--- src/rtl/ir_transmitter_pkg.sv ---
// Shared state encoding, counter widths and 27 MHz timing constants for the IR transmitter.
package ir_transmitter_pkg;

  // Timing for a 27 MHz system clock
  localparam int unsigned CLOCK_HZ_DEF     = 27_000_000;
  localparam int unsigned UNIT_CYCLES_DEF  = 16_200;     // 0.6 ms protocol unit T
  localparam int unsigned CARRIER_HALF_DEF = 338;        // ~40 kHz carrier half-period
  localparam int unsigned FRAME_CYCLES_DEF = 1_215_000;  // 45 ms frame start-to-start
  localparam int unsigned REPEATS_DEF      = 3;

  // Command and counter widths
  localparam int unsigned CMD_W          = 12;
  localparam int unsigned FRAME_CNT_W    = 21;
  localparam int unsigned UNIT_CNT_W     = 16;
  localparam int unsigned BIT_IDX_W      = 4;
  localparam int unsigned REP_CNT_W      = 8;
  localparam int unsigned CARRIER_CNT_W  = 16;

  // Start mark length in units, and worst-case frame length in units (all ones)
  localparam int unsigned START_UNITS    = 4;
  localparam int unsigned WORST_UNITS    = 41;

  typedef enum logic [2:0] {
    IDLE,
    START_MARK,
    SPACE,
    BIT_MARK,
    FRAME_GAP
  } ir_state_e;

  // Command word as produced by main_fsm
  typedef struct packed {
    logic [3:0] angle;
    logic [7:0] magnitude;
  } move_cmd_t;

endpackage

--- src/rtl/ir_carrier_gen.sv ---
// Square-wave carrier that restarts high on the first cycle run is asserted.
module ir_carrier_gen
  import ir_transmitter_pkg::*;
#(
  parameter int unsigned CARRIER_HALF = CARRIER_HALF_DEF
) (
  input  logic clock,
  input  logic reset,
  input  logic run,
  output logic carrier
);

  localparam logic [CARRIER_CNT_W-1:0] HALF_LAST = CARRIER_CNT_W'(CARRIER_HALF - 1);

  logic [CARRIER_CNT_W-1:0] half_cnt;
  logic                     level;

  // Phase is parked high while idle so every mark begins with a high half-period
  always_ff @(posedge clock or posedge reset) begin
    if (reset) begin
      half_cnt <= '0;
      level    <= 1'b1;
    end else if (!run) begin
      half_cnt <= '0;
      level    <= 1'b1;
    end else if (half_cnt == HALF_LAST) begin
      half_cnt <= '0;
      level    <= ~level;
    end else begin
      half_cnt <= half_cnt + CARRIER_CNT_W'(1);
    end
  end

  assign carrier = run & level;

endmodule

--- src/rtl/ir_transmitter.sv ---
// Sends a latched 12-bit command as REPEATS pulse-width coded IR frames on a modulated carrier.
module ir_transmitter
  import ir_transmitter_pkg::*;
#(
  parameter int unsigned CLOCK_HZ     = CLOCK_HZ_DEF,
  parameter int unsigned UNIT_CYCLES  = UNIT_CYCLES_DEF,
  parameter int unsigned CARRIER_HALF = CARRIER_HALF_DEF,
  parameter int unsigned FRAME_CYCLES = FRAME_CYCLES_DEF,
  parameter int unsigned REPEATS      = REPEATS_DEF
) (
  input  logic             clock,
  input  logic             reset,
  input  logic             transmit,
  input  logic [CMD_W-1:0] move_command,
  output logic             ir_signal,
  output logic             busy,
  output logic             done
);

  localparam logic [UNIT_CNT_W-1:0]  START_LAST = UNIT_CNT_W'(START_UNITS * UNIT_CYCLES - 1);
  localparam logic [UNIT_CNT_W-1:0]  UNIT_LAST  = UNIT_CNT_W'(UNIT_CYCLES - 1);
  localparam logic [UNIT_CNT_W-1:0]  ONE_LAST   = UNIT_CNT_W'(2 * UNIT_CYCLES - 1);
  localparam logic [FRAME_CNT_W-1:0] FRAME_LAST = FRAME_CNT_W'(FRAME_CYCLES - 1);
  localparam logic [REP_CNT_W-1:0]   LAST_REP   = REP_CNT_W'(REPEATS - 1);
  localparam logic [BIT_IDX_W-1:0]   ALL_BITS   = BIT_IDX_W'(CMD_W);

  // Reject parameter sets whose frame cannot fit its period or whose counters would wrap
  if ((WORST_UNITS * UNIT_CYCLES > FRAME_CYCLES) ||
      (FRAME_CYCLES > (1 << FRAME_CNT_W)) ||
      (START_UNITS * UNIT_CYCLES > (1 << UNIT_CNT_W)) ||
      (CARRIER_HALF == 0) || (2 * CARRIER_HALF >= CLOCK_HZ) ||
      (REPEATS == 0) || (REPEATS >= (1 << REP_CNT_W))) begin : g_bad_timing
    $error("ir_transmitter: inconsistent timing parameters");
  end

  ir_state_e              state;
  move_cmd_t              shadow;
  logic [UNIT_CNT_W-1:0]  unit_cnt;
  logic [FRAME_CNT_W-1:0] frame_cnt;
  logic [BIT_IDX_W-1:0]   bit_idx;
  logic [REP_CNT_W-1:0]   frames_sent;
  logic                   mark;
  logic                   cur_bit;
  logic [UNIT_CNT_W-1:0]  bit_last;

  // Length of the bit mark currently being sent
  assign cur_bit  = shadow[bit_idx];
  assign bit_last = cur_bit ? ONE_LAST : UNIT_LAST;

  // Frame sequencer: mark/space timing, bit walk, frame pacing and repeat count
  always_ff @(posedge clock or posedge reset) begin
    if (reset) begin
      state       <= IDLE;
      shadow      <= '0;
      unit_cnt    <= '0;
      frame_cnt   <= '0;
      bit_idx     <= '0;
      frames_sent <= '0;
      mark        <= 1'b0;
      busy        <= 1'b0;
      done        <= 1'b0;
    end else begin
      done      <= 1'b0;
      unit_cnt  <= unit_cnt + UNIT_CNT_W'(1);
      frame_cnt <= frame_cnt + FRAME_CNT_W'(1);
      case (state)
        IDLE: begin
          unit_cnt  <= '0;
          frame_cnt <= '0;
          if (transmit) begin
            state       <= START_MARK;
            shadow      <= move_command;
            bit_idx     <= '0;
            frames_sent <= '0;
            mark        <= 1'b1;
            busy        <= 1'b1;
          end
        end
        START_MARK: begin
          if (unit_cnt == START_LAST) begin
            state    <= SPACE;
            mark     <= 1'b0;
            unit_cnt <= '0;
          end
        end
        SPACE: begin
          if (unit_cnt == UNIT_LAST) begin
            unit_cnt <= '0;
            if (bit_idx != ALL_BITS) begin
              state <= BIT_MARK;
              mark  <= 1'b1;
            end else begin
              state <= FRAME_GAP;
            end
          end
        end
        BIT_MARK: begin
          if (unit_cnt == bit_last) begin
            state    <= SPACE;
            mark     <= 1'b0;
            unit_cnt <= '0;
            bit_idx  <= bit_idx + BIT_IDX_W'(1);
          end
        end
        FRAME_GAP: begin
          // Gap can outlast the unit counter range, so only the frame counter runs here
          unit_cnt <= '0;
          if (frame_cnt == FRAME_LAST) begin
            if (frames_sent == LAST_REP) begin
              state <= IDLE;
              busy  <= 1'b0;
              done  <= 1'b1;
            end else begin
              state       <= START_MARK;
              frames_sent <= frames_sent + REP_CNT_W'(1);
              frame_cnt   <= '0;
              bit_idx     <= '0;
              mark        <= 1'b1;
            end
          end
        end
        default: begin
          state <= IDLE;
          mark  <= 1'b0;
          busy  <= 1'b0;
        end
      endcase
    end
  end

  ir_carrier_gen #(
    .CARRIER_HALF(CARRIER_HALF)
  ) u_carrier (
    .clock  (clock),
    .reset  (reset),
    .run    (mark),
    .carrier(ir_signal)
  );

endmodule

--- config.mk ---
export PLATFORM = ihp-sg13g2
export DESIGN_NAME = ir_transmitter
export DESIGN_NICKNAME = d
export VERILOG_FILES = /design/src/rtl/ir_transmitter_pkg.sv /design/src/rtl/ir_carrier_gen.sv /design/src/rtl/ir_transmitter.sv
export SDC_FILE = /design/constraint.sdc
export NUM_CORES = 1
export LEC_CHECK = 0
export ABC_AREA = 1
export BUFFER_PORTS_ARGS = -buffer_cell sg13g2_buf_2
export CORE_UTILIZATION = 30
export DETAILED_ROUTE_END_ITERATION = 8
export PLACE_DENSITY = 0.47
export REMOVE_ABC_BUFFERS = 1
export SETUP_SLACK_MARGIN = 0.02
export SLEW_MARGIN = 15
export SYNTH_ARGS = -nofsm -noshare
export SYNTH_HDL_FRONTEND = slang
export SYNTH_SLANG_ARGS = --single-unit
--- constraint.sdc ---
create_clock -name clock -period 3 [get_ports clock]
set_clock_uncertainty 0.1 [all_clocks]
set_input_delay 0.6 -clock clock [delete_from_list [all_inputs] [get_ports clock]]
set_output_delay 0.6 -clock clock [all_outputs]
set_load 0.02 [all_outputs]
==> results of run 1 <==
-- final cells by class --
cell class / count / share of cell area (%)
clock buffer: 17 / 8.86
clock inverter: 12 / 0.772
inverter: 74 / 4.80
multi-input combinational: 310 / 33.5
sequential: 84 / 48.6
timing repair buffer: 36 / 3.45
-- registers in the layout, indices dropped and copies added (netlist names) --
signal	cells
frame_cnt	21
u_carrier.half_cnt	16
unit_cnt	16
shadow	12
frames_sent	8
bit_idx	4
state	3
busy	1
done	1
mark	1
u_carrier.level	1
-- power by group through the flow --
stage	Combinational [mW]	Sequential [mW]	Clock, mW
after detailed placement	0.548	1.93	0
final	0.543	1.91	1.17
after floorplan	0.400	1.91	0
after CTS	0.554	1.91	1.20
after global placement	0.547	1.93	0
after global routing	0.624	1.93	1.24
-- placed cells by master (no fill, tap or decap), types with 3 or more instances in the layout --
cell      count
a21oi_1      15
nor3_2        4
o21ai_1      20
nor3_1       53
mux2_1       12
nor2_1       75
nand2_1      52
inv_1        84
buf_2        17
a22oi_1       3
nand2_2       6
buf_1        19
nor2b_1      13
dfrbpq_1     84
nor4_1       12
and2_1        7
nand2b_1      3
xnor2_1       3
nor2_2        4
nand4_1      12
nand3_1      10
buf_16       16
-- worst min path at each step --
stage | startpoint | endpoint | slack [ns]
finish | unit_cnt[0] | unit_cnt[0] | 0.17
global route | unit_cnt[0] | unit_cnt[0] | 0.20
CTS | unit_cnt[0] | unit_cnt[0] | 0.17
detailed placement | unit_cnt[0] | unit_cnt[0] | 0.16
global placement | unit_cnt[0] | unit_cnt[0] | 0.17
floorplan | unit_cnt[0] | unit_cnt[0] | 0.15
-- cells by family after synthesis --
| logic type | synth area share [%] |
|---|---|
| xor+xnor | 0.787 |
| buf+inv | 5.90 |
| simple gates | 29.3 |
| mux | 2.95 |
| compound gates | 5.28 |
| flops | 55.8 |
-- per-stage QoR --
stage	util, %	cells	instance area, sq um	hold WS [ns]
after floorplan	-	468	7350	0.146
after global placement	31.5	504	7640	0.167
after detailed placement	31.5	504	7640	0.164
after global routing	34.9	533	8460	0.201
after CTS	34.9	533	8460	0.174
final	34.9	533	8460	0.172
-- per-layer routing --
layer / vias to the layer above / GRT usage [%]
Metal4: 0 / 0
Metal3: 14 / 8.13
Metal1: 1737 / -
Metal2: 1388 / 10.4
Metal5: - / 0
==> results_dict.tcl, run 1 <==
set metrics [dict create \
    cp_slowest_cell "dfrbpq_1" \
    final-seq-area_sq_um 4120 \
    avgSynthCellArea_sq_um 15.6 \
    worst_r2r_endpoint "frames_sent[7]" \
    cellLeakagePower_nw 1020 \
    place_congestion 0.466 \
    hold_violations 0 \
    slowest_delay_ns 0.20 \
    status "complete, but fails checks" \
    crit_top_cell "nand2_1" \
    ys_seq_elements 84 \
    initial_utilization_pct 30.4 \
    ff2ff_setup_slack_ns 0.88 \
    numClockSinks 84 \
    cts_tree "built" \
    port_buffers 17 \
    crit_arrival_ns 2.18 \
    taps 0 \
    antenna_found_initial 0 \
    hpwl_mm 8.63 \
    worstSkewPairLatency_ns 0.30 \
    die_w_um 192 \
    drtPass1Iterations 4 \
    p_per_area_nw_per_um2 428 \
    place_worst_setup_slack_ns 0.880 \
    ios 18 \
    synth_warnings 1 \
    synth_cells 472 \
    setup_viol 0 \
    htree_levels 4 \
    slew_violations 0 \
    cts_resized 0 \
    yosys.cell_types.count 26 \
    area_delta_synth_final_pct 14.6 \
    clockPowerShare_pct 32.2 \
    max_slew_margin_pct 85.9 \
    worst_slack_ns 0.881 \
    postCtsSetupBuffers 0 \
    track_usage_pct 4.58 \
    yosysMostFrequentCell "dfrbpq_1" \
    r2r_start "frame_cnt[0]" \
    synth.top_cell.area_share_pct 55.8 \
    multi_input_area_sq_um 2830 \
    p_sw_uw 785 \
    synthFlopType "dfrbpq_1" \
    violations "fanout limit" \
    yosysTopAreaCell "dfrbpq_1" \
    clock_path_buffers 2 \
    grt_pass1_vias 3340 \
    worstPathRequired_ns 3.06 \
    postCtsHoldBufs 0 \
    tightest_slew_ns 0.353 \
    hp-class "flip-flop to flip-flop" \
    cts.clk_slew.worst_paths_ns 0.03 \
    finalCritPeriodShare_pct 70.6 \
    fillers 1580 \
    power_mw 3.62 \
    grt_max_degree 17 \
    synth.cell_area_sq_um 7380 \
    cp_max_fo 7 \
    wl_per_cell_um 21.3 \
    rows 41 \
    routed.top_layer "Metal4" \
    max_freq_mhz 472 \
    crit_end "frames_sent[7]" \
    ir_drop_uv 6530 \
    route.metal4.wl_um 44 \
    drv_fanout 1 \
    cts.root.buffer_cell "buf_8" \
    ant_nets 0 \
    seqPwrFrac_pct 52.8 \
    first_iter_violations 107 \
    dr_wl_metal3_mm 5.36 \
    drt-total-wl_mm 11.4 \
    path_class "flip-flop to flip-flop" \
    crit_chain "nand2_2, inv_1, nand2_1, nor4_1, nand4_1, nand2_1, nand2_2, nor2_1, nand2_1, nor2_2, nand2_1, nor2_1, a21oi_1, nor3_1" \
    sw_frac_of_total_pct 21.7 \
    path_delay_family "simple AND/OR/NAND/NOR gates" \
    p_comb_share_pct 15.0 \
    tns_ns 0 \
    die_h_um 192 \
    cp.depth 14 \
    period_needed_ns 2.12 \
    synth_area_leaders "dfrbpq_1 56%, nor2_1 7.4%, nor3_1 6.5%" \
    drive_gt1_share_pct 9.38 \
    synth.top_cells.by_count "84 x dfrbpq_1, 75 x nor2_1, 72 x inv_1" \
    hold_depth 1 \
    crit_buf_inv 1 \
    rsz0062_at_grt "false" \
    crit_path_start_kind "flip-flop" \
    num_vias 3139 \
    p_int_mw 2.84 \
    vias_per_cell 5.89 \
    dieArea_sq_um 36800 \
    numCtsBuffers 17 \
    drc 0 \
    cp-end-kind "flip-flop" \
    drv_cap 0 \
    grt_pass1_wl_mm 19.4 \
    drt-metal2-wl_mm 5.97 \
    fin_nets 538 \
    critPathLaunch "frame_cnt[0]" \
    worst_r2r_path_depth 14 \
    grt_remaining_overflow 0 \
    num_antenna_cells 0 \
    seq_area_frac_synth_pct 55.8 \
    coreArea_sq_um 24300 \
]
Power figures use the tool's default switching activity.
==> inputs of run 2 (changes only) <==
--- a/config.mk
+++ b/config.mk
@@ -9,7 +9,7 @@
 export BUFFER_PORTS_ARGS = -buffer_cell sg13g2_buf_2
 export CORE_UTILIZATION = 30
 export DETAILED_ROUTE_END_ITERATION = 8
-export PLACE_DENSITY = 0.47
+export PLACE_DENSITY = 0.48
 export REMOVE_ABC_BUFFERS = 1
 export SETUP_SLACK_MARGIN = 0.02
 export SLEW_MARGIN = 15
==> constraint.sdc (replaced) <==
create_clock -name clock -period 1.7 [get_ports clock]
set_clock_uncertainty 0.1 [all_clocks]
set_input_delay 0.34 -clock clock [delete_from_list [all_inputs] [get_ports clock]]
set_output_delay 0.34 -clock clock [all_outputs]
set_load 0.02 [all_outputs]
==> results_dict.tcl, run 2 (synthesis gave the netlist of run 1 again) <==
set metrics [dict create \
    cp-end-kind "flip-flop" \
    vias_per_cell 5.63 \
    slowest_delay_ns 0.19 \
    die_h_um 192 \
    hpwl_mm 9.20 \
    htree_levels 4 \
    area_delta_synth_final_pct 28.3 \
    drc 0 \
    crit_arrival_ns 1.78 \
    worstPathRequired_ns 1.77 \
    metal2_usage_pct 11.0 \
    design_area_sq_um 9470 \
    track_usage_pct 4.80 \
    whs_ns 0.107 \
    first_iter_violations 160 \
    num_vias 3464 \
    grt_remaining_overflow 0 \
    drtPass1Iterations 4 \
    hold_violations 0 \
    largestRegisters "frame_cnt: 21 flops, u_carrier.half_cnt: 16 flops, unit_cnt: 16 flops" \
    fin_nets 620 \
    ant_nets 0 \
    numClockSinks 84 \
    taps 0 \
    power_mw 6.79 \
    numCtsBuffers 17 \
    grt_pass1_vias 3599 \
    grt_pass1_wl_mm 20.6 \
    crit_top_cell "nor3_2" \
    initial_utilization_pct 30.4 \
    period_needed_ns 1.71 \
    cellLeakagePower_nw 972 \
    max_slew_margin_pct 86.2 \
    hp-class "input pin to flip-flop" \
    worst_slack_ns -0.00695 \
    cts.root.buffer_cell "buf_8" \
    crit_chain "nand2_2, buf_2, nor3_2, nand4_1, nor3_2, nand4_1, nor3_2, nand4_1, nor3_2, buf_2, o21ai_1, nor2b_1" \
    die_w_um 192 \
    largest-register "frame_cnt" \
    place_inst 569 \
    rsz0062_at_grt "true" \
    largest_reg_flops 21 \
    cts_tree "built" \
    cp_max_fo 3 \
    final_common_cell "buf_1" \
    port_buffers 17 \
    instances_no_fill 615 \
    tightest_slew_ns 0.345 \
    placed_area_sq_um 8140 \
    drive_gt1_share_pct 22.6 \
    grt_max_degree 17 \
    drt-total-wl_mm 12.4 \
    coreArea_sq_um 24300 \
    max_freq_mhz 586 \
    ios 18 \
    path_class "flip-flop to flip-flop" \
    num_antenna_cells 0 \
    crit_path_start_kind "flip-flop" \
    antenna_found_initial 0 \
    place_congestion 0.466 \
    ir_drop_uv 25600 \
    slew_violations 0 \
    status "complete, but fails checks" \
    grt-busiest-layer "Metal2" \
    worstSkewPairLatency_ns 0.30 \
    postCtsHoldBufs 0 \
    utilization_pct 39.0 \
    clock_path_buffers 2 \
    rows 41 \
    metal4_usage_pct 0 \
    dieArea_sq_um 36800 \
    drv_cap 0 \
    cts.clk_slew.worst_paths_ns 0.03 \
    finalCritPeriodShare_pct 100 \
    cp_slowest_cell "dfrbpq_2" \
    wl_per_cell_um 20.2 \
    drv_fanout 1 \
    grt_use_metal3_pct 8.43 \
    setup_viol 1 \
    final_cell_mix "85 x buf_1, 79 x inv_1, 79 x dfrbpq_1" \
    violations "fanout limit, setup timing" \
    p_per_area_nw_per_um2 717 \
]
run 2: changes by cell type in the layout (fill, tap and decap cells not counted), sizes merged:
cell	previous run	this run
buf	53	135
run 2: layer usage:
layer | share of wire [%] | wire, um
Metal5 | 0 | 0
Metal4 | 1.3 | 158
Metal2 | 52 | 6510
Metal3 | 46 | 5740
run 2: final cells by class:
class                           count  area, sq um
Clock buffer                       17          749
Clock inverter                     12         65.3
Fill cell                        1538        14800
Inverter                           74          415
Multi-Input combinational cell    310         3150
Sequential cell                    84         4120
Timing Repair Buffer              118          965
run 2: critical path: cells and delay by family (launching register included):
| family | cells | cell delay, ns |
|---|---|---|
| flops | 1 | 0.19 |
| compound gates | 1 | 0.06 |
| simple gates | 9 | 1.05 |
| buf+inv | 2 | 0.20 |
run 2: final timing paths:
| kind | endpoint | cells after the start | from | slack (ns) |
|---|---|---|---|---|
| max | frame_cnt[19] | 12 | frame_cnt[1] | -0.007 |
| min | shadow[3] | 3 | move_command[3] | 0.11 |
| max reg2reg | frame_cnt[19] | 12 | frame_cnt[1] | -0.007 |
| min reg2reg | frames_sent[7] | 2 | frames_sent[7] | 0.19 |
| max in group asynchronous | frame_cnt[0] | 4 | reset | 0.82 |
| min in group asynchronous | frame_cnt[1] | 2 | reset | 0.21 |
run 2: per-stage QoR:
stage / setup TNS [ns] / setup WS (ns)
detailed placement: -0.0762 / -0.0455
finish: -0.00695 / -0.00695
global route: -1.22 / -0.148
global placement: 0 / 0.00206
CTS: -0.00837 / -0.00837
floorplan: -35.61 / -0.403
run 2: report_power, final:
part	switching (mW)	total (mW)	internal (mW)
Combinational	0.733	1.34	0.609
Clock	0.648	2.08	1.43
Sequential	0.158	3.37	3.22
Total	1.54	6.79	5.25
run 2: repair_timing:
item | CTS | global route
gates resized for setup | 9 | 78
setup buffers | 2 | 15
pin swaps | 1 | 19
setup endpoints to repair | 13 | 35
